**config.mk**
```make
export PLATFORM = ihp-sg13g2
export DESIGN_NAME = apb_master_bridge
export DESIGN_NICKNAME = d
export VERILOG_FILES = /design/src/rtl/apb_pkg.sv /design/src/rtl/apb_wait_timer.sv /design/src/rtl/apb_master_bridge.sv
export SDC_FILE = /design/constraint.sdc
export NUM_CORES = 1
export LEC_CHECK = 0
export BUFFER_PORTS_ARGS = -buffer_cell sg13g2_buf_2
export CORE_MARGIN = 20
export CORE_UTILIZATION = 47
export CTS_CLUSTER_DIAMETER = 40
export DETAILED_ROUTE_END_ITERATION = 7
export PLACE_DENSITY_LB_ADDON = 0.12
export SLEW_MARGIN = 20
export SYNTH_ARGS = -nofsm -noshare
export SYNTH_HDL_FRONTEND = slang
export SYNTH_SLANG_ARGS = --single-unit
```
**constraint.sdc**
```tcl
create_clock -name i_PCLK -period 0.86 [get_ports i_PCLK]
set_input_delay 0 -clock i_PCLK [delete_from_list [all_inputs] [get_ports i_PCLK]]
set_output_delay 0 -clock i_PCLK [all_outputs]
set_load 0.05 [all_outputs]
```
**src/rtl/apb_pkg.sv**
```systemverilog
// apb_pkg: shared definitions for the APB master bridge and the SPI-side
// APB slave decoder (state encoding, bus width defaults, register map).
package apb_pkg;

  // Bus width defaults used by both the master and the slave decoder.
  localparam int APB_ADDR_W_DEF = 16;
  localparam int APB_DATA_W_DEF = 8;

  // Bridge FSM encoding.
  typedef enum logic [1:0] {
    ST_IDLE   = 2'b00,
    ST_SETUP  = 2'b01,
    ST_ACCESS = 2'b10
  } apb_state_e;

  // SPI register map, word offsets carried in PADDR[5:2].
  // CMD (write side) and STATE (read side) share the last slot.
  localparam logic [3:0] APB_OFF_CONFIG = 4'd0;
  localparam logic [3:0] APB_OFF_TX     = 4'd1;
  localparam logic [3:0] APB_OFF_RX     = 4'd2;
  localparam logic [3:0] APB_OFF_CMD    = 4'd3;
  localparam logic [3:0] APB_OFF_STATE  = 4'd3;

  // Build a register address from a block base and a word offset.
  function automatic logic [APB_ADDR_W_DEF-1:0] apb_reg_addr(
    input logic [APB_ADDR_W_DEF-1:0] base,
    input logic [3:0]                off
  );
    return base | {10'd0, off, 2'b00};
  endfunction

endpackage

```
**src/rtl/apb_wait_timer.sv**
```systemverilog
// apb_wait_timer: 8-bit ACCESS-phase wait counter. Cleared when a transfer
// is accepted, counts cycles in which the slave is not ready, and flags the
// cycle in which the count would reach LIMIT while still not ready.
module apb_wait_timer #(
  parameter int unsigned LIMIT = 16
) (
  input  logic clk_i,
  input  logic rst_ni,
  input  logic clear_i,
  input  logic en_i,
  output logic expired_o
);

  localparam logic [7:0] LAST_C = 8'(LIMIT - 1);

  logic [7:0] cnt_q;
  logic [7:0] cnt_d;

  // Next count: clear wins over increment, otherwise hold.
  always_comb begin
    cnt_d = cnt_q;
    if (clear_i) begin
      cnt_d = 8'd0;
    end else if (en_i) begin
      cnt_d = cnt_q + 8'd1;
    end else begin
      cnt_d = cnt_q;
    end
  end

  // Counter register.
  always_ff @(posedge clk_i or negedge rst_ni) begin
    if (!rst_ni) begin
      cnt_q <= 8'd0;
    end else begin
      cnt_q <= cnt_d;
    end
  end

  // This not-ready cycle is the LIMIT-th one: the transfer must abort.
  assign expired_o = en_i && (cnt_q == LAST_C);

endmodule

```
**src/rtl/apb_master_bridge.sv**
```systemverilog
// apb_master_bridge: single-outstanding APB initiator. Converts a valid/ready
// command stream into SETUP/ACCESS transfers on PSEL0 and returns one
// response pulse per command (read data or write completion).
// Optional feature: define APB_MASTER_TIMEOUT_EN to abort an ACCESS phase
// after TIMEOUT_CYC not-ready cycles (response flagged with o_RSP_ERR).
module apb_master_bridge
  import apb_pkg::*;
#(
  parameter int ADDR_W      = APB_ADDR_W_DEF,
  parameter int DATA_W      = APB_DATA_W_DEF,
  parameter int TIMEOUT_CYC = 16
) (
  input  logic              i_PCLK,
  input  logic              i_PRESETn,
  input  logic              i_CMD_VALID,
  output logic              o_CMD_READY,
  input  logic              i_CMD_WRITE,
  input  logic [ADDR_W-1:0] i_CMD_ADDR,
  input  logic [DATA_W-1:0] i_CMD_WDATA,
  output logic              o_RSP_VALID,
  output logic [DATA_W-1:0] o_RSP_RDATA,
  output logic              o_RSP_ERR,
  output logic              o_PSEL0,
  output logic              o_PENABLE,
  output logic              o_PWRITE,
  output logic [ADDR_W-1:0] o_PADDR,
  output logic [DATA_W-1:0] o_PWDATA,
  input  logic [DATA_W-1:0] i_PRDATA,
  input  logic              i_PREADY
);

  apb_state_e        state_q, state_d;
  logic              psel_q, psel_d;
  logic              penable_q, penable_d;
  logic              pwrite_q, pwrite_d;
  logic [ADDR_W-1:0] paddr_q, paddr_d;
  logic [DATA_W-1:0] pwdata_q, pwdata_d;
  logic              rsp_valid_q, rsp_valid_d;
  logic [DATA_W-1:0] rsp_rdata_q, rsp_rdata_d;
  logic              rsp_err_q, rsp_err_d;
  logic              cmd_ready_s;
  logic              timeout_s;

  // Ready only from registered state, so there is no path from i_CMD_VALID.
  assign cmd_ready_s = (state_q == ST_IDLE) && !rsp_valid_q;

`ifdef APB_MASTER_TIMEOUT_EN
  logic timer_clear_s;
  logic timer_en_s;

  assign timer_clear_s = (state_q == ST_IDLE) && i_CMD_VALID && cmd_ready_s;
  assign timer_en_s    = (state_q == ST_ACCESS) && !i_PREADY;

  apb_wait_timer #(
    .LIMIT (TIMEOUT_CYC)
  ) u_wait_timer (
    .clk_i     (i_PCLK),
    .rst_ni    (i_PRESETn),
    .clear_i   (timer_clear_s),
    .en_i      (timer_en_s),
    .expired_o (timeout_s)
  );
`else
  logic [7:0] unused_timeout_cyc_s;

  assign unused_timeout_cyc_s = 8'(TIMEOUT_CYC);
  assign timeout_s            = 1'b0;
`endif

  // Next-state and next-output decode for the SETUP/ACCESS sequence.
  always_comb begin
    state_d     = state_q;
    psel_d      = psel_q;
    penable_d   = penable_q;
    pwrite_d    = pwrite_q;
    paddr_d     = paddr_q;
    pwdata_d    = pwdata_q;
    rsp_valid_d = 1'b0;
    rsp_rdata_d = rsp_rdata_q;
    rsp_err_d   = 1'b0;

    case (state_q)
      ST_IDLE: begin
        psel_d    = 1'b0;
        penable_d = 1'b0;
        if (i_CMD_VALID && cmd_ready_s) begin
          paddr_d  = i_CMD_ADDR;
          pwrite_d = i_CMD_WRITE;
          if (i_CMD_WRITE) begin
            pwdata_d = i_CMD_WDATA;
          end else begin
            pwdata_d = '0;
          end
          psel_d  = 1'b1;
          state_d = ST_SETUP;
        end else begin
          state_d = ST_IDLE;
        end
      end

      ST_SETUP: begin
        psel_d    = 1'b1;
        penable_d = 1'b1;
        state_d   = ST_ACCESS;
      end

      ST_ACCESS: begin
        // A ready slave takes precedence over a timeout in the same cycle.
        if (i_PREADY) begin
          psel_d      = 1'b0;
          penable_d   = 1'b0;
          rsp_valid_d = 1'b1;
          rsp_err_d   = 1'b0;
          if (pwrite_q) begin
            rsp_rdata_d = '0;
          end else begin
            rsp_rdata_d = i_PRDATA;
          end
          state_d = ST_IDLE;
        end else if (timeout_s) begin
          psel_d      = 1'b0;
          penable_d   = 1'b0;
          rsp_valid_d = 1'b1;
          rsp_err_d   = 1'b1;
          rsp_rdata_d = '0;
          state_d     = ST_IDLE;
        end else begin
          psel_d    = 1'b1;
          penable_d = 1'b1;
          state_d   = ST_ACCESS;
        end
      end

      default: begin
        psel_d    = 1'b0;
        penable_d = 1'b0;
        state_d   = ST_IDLE;
      end
    endcase
  end

  // State and registered bus/response outputs.
  always_ff @(posedge i_PCLK or negedge i_PRESETn) begin
    if (!i_PRESETn) begin
      state_q     <= ST_IDLE;
      psel_q      <= 1'b0;
      penable_q   <= 1'b0;
      pwrite_q    <= 1'b0;
      paddr_q     <= '0;
      pwdata_q    <= '0;
      rsp_valid_q <= 1'b0;
      rsp_rdata_q <= '0;
      rsp_err_q   <= 1'b0;
    end else begin
      state_q     <= state_d;
      psel_q      <= psel_d;
      penable_q   <= penable_d;
      pwrite_q    <= pwrite_d;
      paddr_q     <= paddr_d;
      pwdata_q    <= pwdata_d;
      rsp_valid_q <= rsp_valid_d;
      rsp_rdata_q <= rsp_rdata_d;
      rsp_err_q   <= rsp_err_d;
    end
  end

  assign o_CMD_READY = cmd_ready_s;
  assign o_PSEL0     = psel_q;
  assign o_PENABLE   = penable_q;
  assign o_PWRITE    = pwrite_q;
  assign o_PADDR     = paddr_q;
  assign o_PWDATA    = pwdata_q;
  assign o_RSP_VALID = rsp_valid_q;
  assign o_RSP_RDATA = rsp_rdata_q;
  assign o_RSP_ERR   = rsp_err_q;

endmodule
```
# Word-level counts from Yosys, hierarchy flattened
# Cells that the tools add are included.
[op_classes]
n_eq_ne = 2
n_reduce_logical = 6
n_mux = 12
[op_table]
columns = ["op", "n"]
rows = [
  ["$mux 8", 3],
  ["$pmux 2 s3", 1],
  ["$mux 1", 5],
  ["$reduce_and 2->1", 2],
  ["$pmux 1 s3", 1],
  ["$eq 2x1->1 const B", 1],
  ["$eq 2x2->1 const B", 1],
  ["$logic_and 1x1->1", 2],
  ["$logic_not 2->1", 1],
  ["$mux 2", 1],
  ["$pmux 1 s2", 1],
  ["$logic_not 1->1", 1],
]
[word_totals]
ff_bits = 38
in_bits = 37
word_cells = 28
out_inout_bits = 38

# Logic depth before layout (Yosys ltp)
[logic_depth]
depth_word = 5
depth_mapped = 5
ltp_nobuf = 3

# Least setup slack after synthesis
# No wires, ideal clock.
[synth_timing]
path_type = "register -> register"
from = "reg, netlist name o_PENABLE"
to = "reg pwrite_q (netlist: o_PWRITE)"
path_slack_ps = -363
stages_incl_launch_ff = 6
setup_time_ps = 122
t_arrival_ps = 1101
n_path_buf = 2
period_less_slack_ps = 1223
required_time_ps = 738
path_cell_list = "dfrbpq_1 > nor3_2 > nand2_2 > buf_8 > buf_16 > mux2_1"
[synth_rtl]
columns = ["element", "line_no", "text"]
rows = [
  ["end signal: assignment", "apb_master_bridge.sv:158", "pwrite_q <= pwrite_d;"],
  ["end: declaration", "apb_master_bridge.sv:35", "logic pwrite_q, pwrite_d;"],
]

# Final worst setup path
[layout_timing]
from = "reg state_q[0]"
to = "reg paddr_q[6] (netlist: o_PADDR[6])"
[layout_between]
elab_chain_cells = 4
[layout_rtl]
columns = ["element", "line_no", "text"]
rows = [
  ["start: declaration", "apb_master_bridge.sv:32", "apb_state_e state_q, state_d;"],
  ["start signal: assignment", "apb_master_bridge.sv:155", "state_q <= state_d;"],
  ["$logic_not 2->1 (*)", "apb_master_bridge.sv:45, apb_master_bridge.sv:82", ""],
  ["$logic_and 1x1->1", "apb_master_bridge.sv:45", "assign cmd_ready_s = (state_q == ST_IDLE) && !rsp_valid_q;"],
  ["$logic_and 1x1->1", "apb_master_bridge.sv:86", "if (i_CMD_VALID && cmd_ready_s) begin"],
  ["$reduce_and 2->1 (no source line) (*)", "--", ""],
  ["end signal: assignment", "apb_master_bridge.sv:159", "paddr_q <= paddr_d;"],
  ["end: declaration", "apb_master_bridge.sv:36", "logic [ADDR_W-1:0] paddr_q, paddr_d;"],
]
# Mark *: on every way between the ends. The rest lies on a longest branch, timed or not.
# A chain may end at the register's enable or synchronous reset.

==> flow_summary.json <==
{
  "track_usage_pct": 6.272,
  "wl_per_cell_um": 25.24,
  "use_metal3_pct": 10.22,
  "worst_slew_pin_slew_ns": 0.2307,
  "drv_slew": 0,
  "dieArea_mm2": 0.01370,
  "fin_crit_sh_pct": 101.3,
  "drc": 0,
  "overflow": 0,
  "irDropWorstVdd_mv": 13.43,
  "period_needed_ns": 0.8716,
  "ys_types": 17,
  "path_cells": "nor3_2, nand2_2, buf_8, buf_1, mux2_2",
  "yosysMostFrequentCell": "dfrbpq_1",
  "drive_gt1_share_pct": 43.15,
  "skew_ns": 0.003988,
  "grt_pass1_vias": 1296,
  "start_util_pct": 50.56,
  "cpMaxStageDelayCell": "dfrbpq_2",
  "die_x_um": 117.0,
  "rsz0062_at_grt": "yes",
  "grt_max_degree": 9,
  "drt_iter0_drc": 30,
  "hold_class": "primary input to flop",
  "syn_inst": 109,
  "grt_use_metal4_pct": 0,
  "grt_pass1_wl_um": 9122,
  "critPathMaxStageDelay_ns": 0.20,
  "num_rows": 19,
  "violations": "setup timing",
  "totalWireLength_um": 6084,
  "nFillCells": 229,
  "yosys.area.top_type": "dfrbpq_1",
  "cts.htree.levels": 3,
  "cts_buffers": 9,
  "worstSetupPathType": "flop to flop",
  "setup_violations": 9,
  "tap_cells": 0,
  "maxSlewHeadroom_pct": 90.80,
  "place_congestion": 0.5574,
  "area.growth.synth_to_final_pct": 51.66,
  "cpLargestDelayFamily": "simple AND/OR/NAND/NOR gates",
  "root_buffer": "buf_4",
  "timing.critical_path.buf_inv": 2,
  "synth_top_cells_by_count": "37 x dfrbpq_1, 18 x mux2_1, 9 x nand2b_1",
  "grt-busiest-layer": "Metal2",
  "critPathMaxFanout": 7,
  "synth_top_area_share_pct": 65.00,
  "synthTopCellsByArea": "dfrbpq_1 65%, mux2_1 12%, mux2_2 5.7%, buf_16 3.3%, nand2b_1 2.9%",
  "avgSynthCellArea_um2": 25.58,
  "viasPerCell": 4.959,
  "cts_tree": "built",
  "vias": 1195,
  "core_mm2": 0.005516,
  "post-route-util_pct": 76.68,
  "max_freq_ghz": 1.147,
  "rrSetupSlack_ns": -0.01,
  "powerDensity_mw_per_mm2": 1905,
  "antenna_cells": 0,
  "cp-end-kind": "flop",
  "cap_violations": 0,
  "insertion_delay_ns": 0.22,
  "die_y_um": 117.0,
  "hold_viol_final": 0,
  "synthesis.nets": 146,
  "grtUsagemetal2_pct": 15.52,
  "yosys_warnings": 1,
  "fin_nets": 273,
  "arrival_ns": 0.97,
  "leakage_nw": 120.2,
  "dpl.hpwl_um": 4491,
  "ioPinCount": 75,
  "ant_nets": 0,
  "ys.flop_type": "dfrbpq_1",
  "clk_pin_slew_ns": 0.04,
  "synthesis.area_mm2": 0.002789,
  "start_kind": "flop",
  "setup_tns_ns": -0.05135,
  "drv_fanout": 0,
  "ys_ff_latch": 37,
  "yosysSeqAreaShare_pct": 65.00,
  "final.setup.worst_slack_ns": -0.01158,
  "outcome": "finished, violations left",
  "antenna_found_initial": 0,
  "clk_path_buf_depth": 2,
  "port_buffers": 73,
  "required_ns": 0.96,
  "dr.pass1.iters": 4,
  "cts_sinks": 37
}
==> per-stage QoR <==
step	instances	instance area, µm²	total power, mW	hold WS, ns	setup WS, ns
finish	241	4229	8.059	0.03828	-0.01158
global route	241	4229	8.386	0.02407	-0.05823
detailed placement	194	3525	7.024	0.1792	-0.0003890
floorplan	109	2798	6.096	0.09701	-0.2685
CTS	235	4102	7.953	0.02856	0.004705
global placement	194	3525	6.962	0.1755	0.04493
==> layout by cell type, fill, tap and decap left out <==
cell | synthesis | layout
dfrbpq_1 | 37 | 34
nor2_1 | 1 | 1
inv_1 | 2 | 4
nor3_2 | 1 | 1
inv_4 | 0 | 1
mux2_2 | 8 | 8
dfrbpq_2 | 0 | 3
buf_16 | 2 | 3
buf_8 | 1 | 2
nand2_2 | 1 | 1
dlygate4sd3_1 | 0 | 24
tielo | 1 | 1
buf_1 | 1 | 21
buf_4 | 0 | 10
nand2_1 | 8 | 8
nand3b_1 | 1 | 1
mux2_1 | 18 | 18
and2_1 | 8 | 8
o21ai_1 | 8 | 8
nand2b_1 | 9 | 9
buf_2 | 2 | 75
==> worst register-to-register path: cells and delay by family (launching register included) <==
| family | cells | stage delay (ns) |
|---|---|---|
| buffers and inverters | 2 | 0.18 |
| flip-flops | 1 | 0.20 |
| multiplexers | 1 | 0.14 |
| AND/OR/NAND/NOR | 2 | 0.22 |
==> sequential cells by signal (all words and copies together) (netlist names) <==
signal / count
o_RSP_VALID: 1
o_RSP_RDATA: 8
state_q: 1
o_PENABLE: 1
o_PADDR: 16
o_PSEL0: 1
o_PWRITE: 1
o_PWDATA: 8
==> layer usage <==
| layer | part of all wire, % | routed length [µm] |
|---|---|---|
| Metal4 | 0.72 | 44 |
| Metal2 | 53 | 3218 |
| Metal5 | 0 | 0 |
| Metal3 | 46 | 2821 |
==> power by group <==
part	total [mW]	internal [mW]	switching, mW
clock	0.844	0.446	0.398
sequential	3.75	3.48	0.279
combinational	3.46	1.43	2.03
total	8.06	5.36	2.70
==> repair_timing <==
item | in CTS | in global routing
setup buffers | 1 | 6
resized for setup | 1 | 5
pin swaps | 1 | 2
hold buffers | 24 | 0
hold endpoints to repair | 24 | 0
setup endpoints to repair | 13 | 19
==> final timing paths <==
kind | cells past startpoint | endpoint | startpoint
min in group asynchronous | 2 | o_PWDATA[1] | i_PRESETn
min reg2reg | 2 | o_RSP_RDATA[3] | o_RSP_RDATA[3]
max in group asynchronous | 2 | o_PADDR[14] | i_PRESETn
max reg2reg | 5 | o_PADDR[6] | state_q[0]
max | 5 | o_PADDR[6] | state_q[0]
min | 3 | o_PWDATA[3] | i_CMD_WDATA[3]
==> layout make-up <==
type                    instances  area [µm²]  area share [%]
flip-flops and latches         37        1818           42.99
tie cells                       1       7.258          0.1716
repair buffers                122        1393           32.95
clock buffers                  13       159.7           3.775
clock inverters                 3       16.33          0.3861
multi-input cells              63       818.3           19.35
inverters                       2       16.33          0.3861
==> cell families after synthesis <==
kind of cell           Yosys count  synth area share, %
DFF                             37                65.00
and+or+nand+nor                 29                9.304
muxes                           26                17.44
AOI/OAI and AO/OA                8                2.602
buffers and inverters            8                5.400
other                            1               0.2602
No activity file was read; power rests on OpenSTA's default activity.
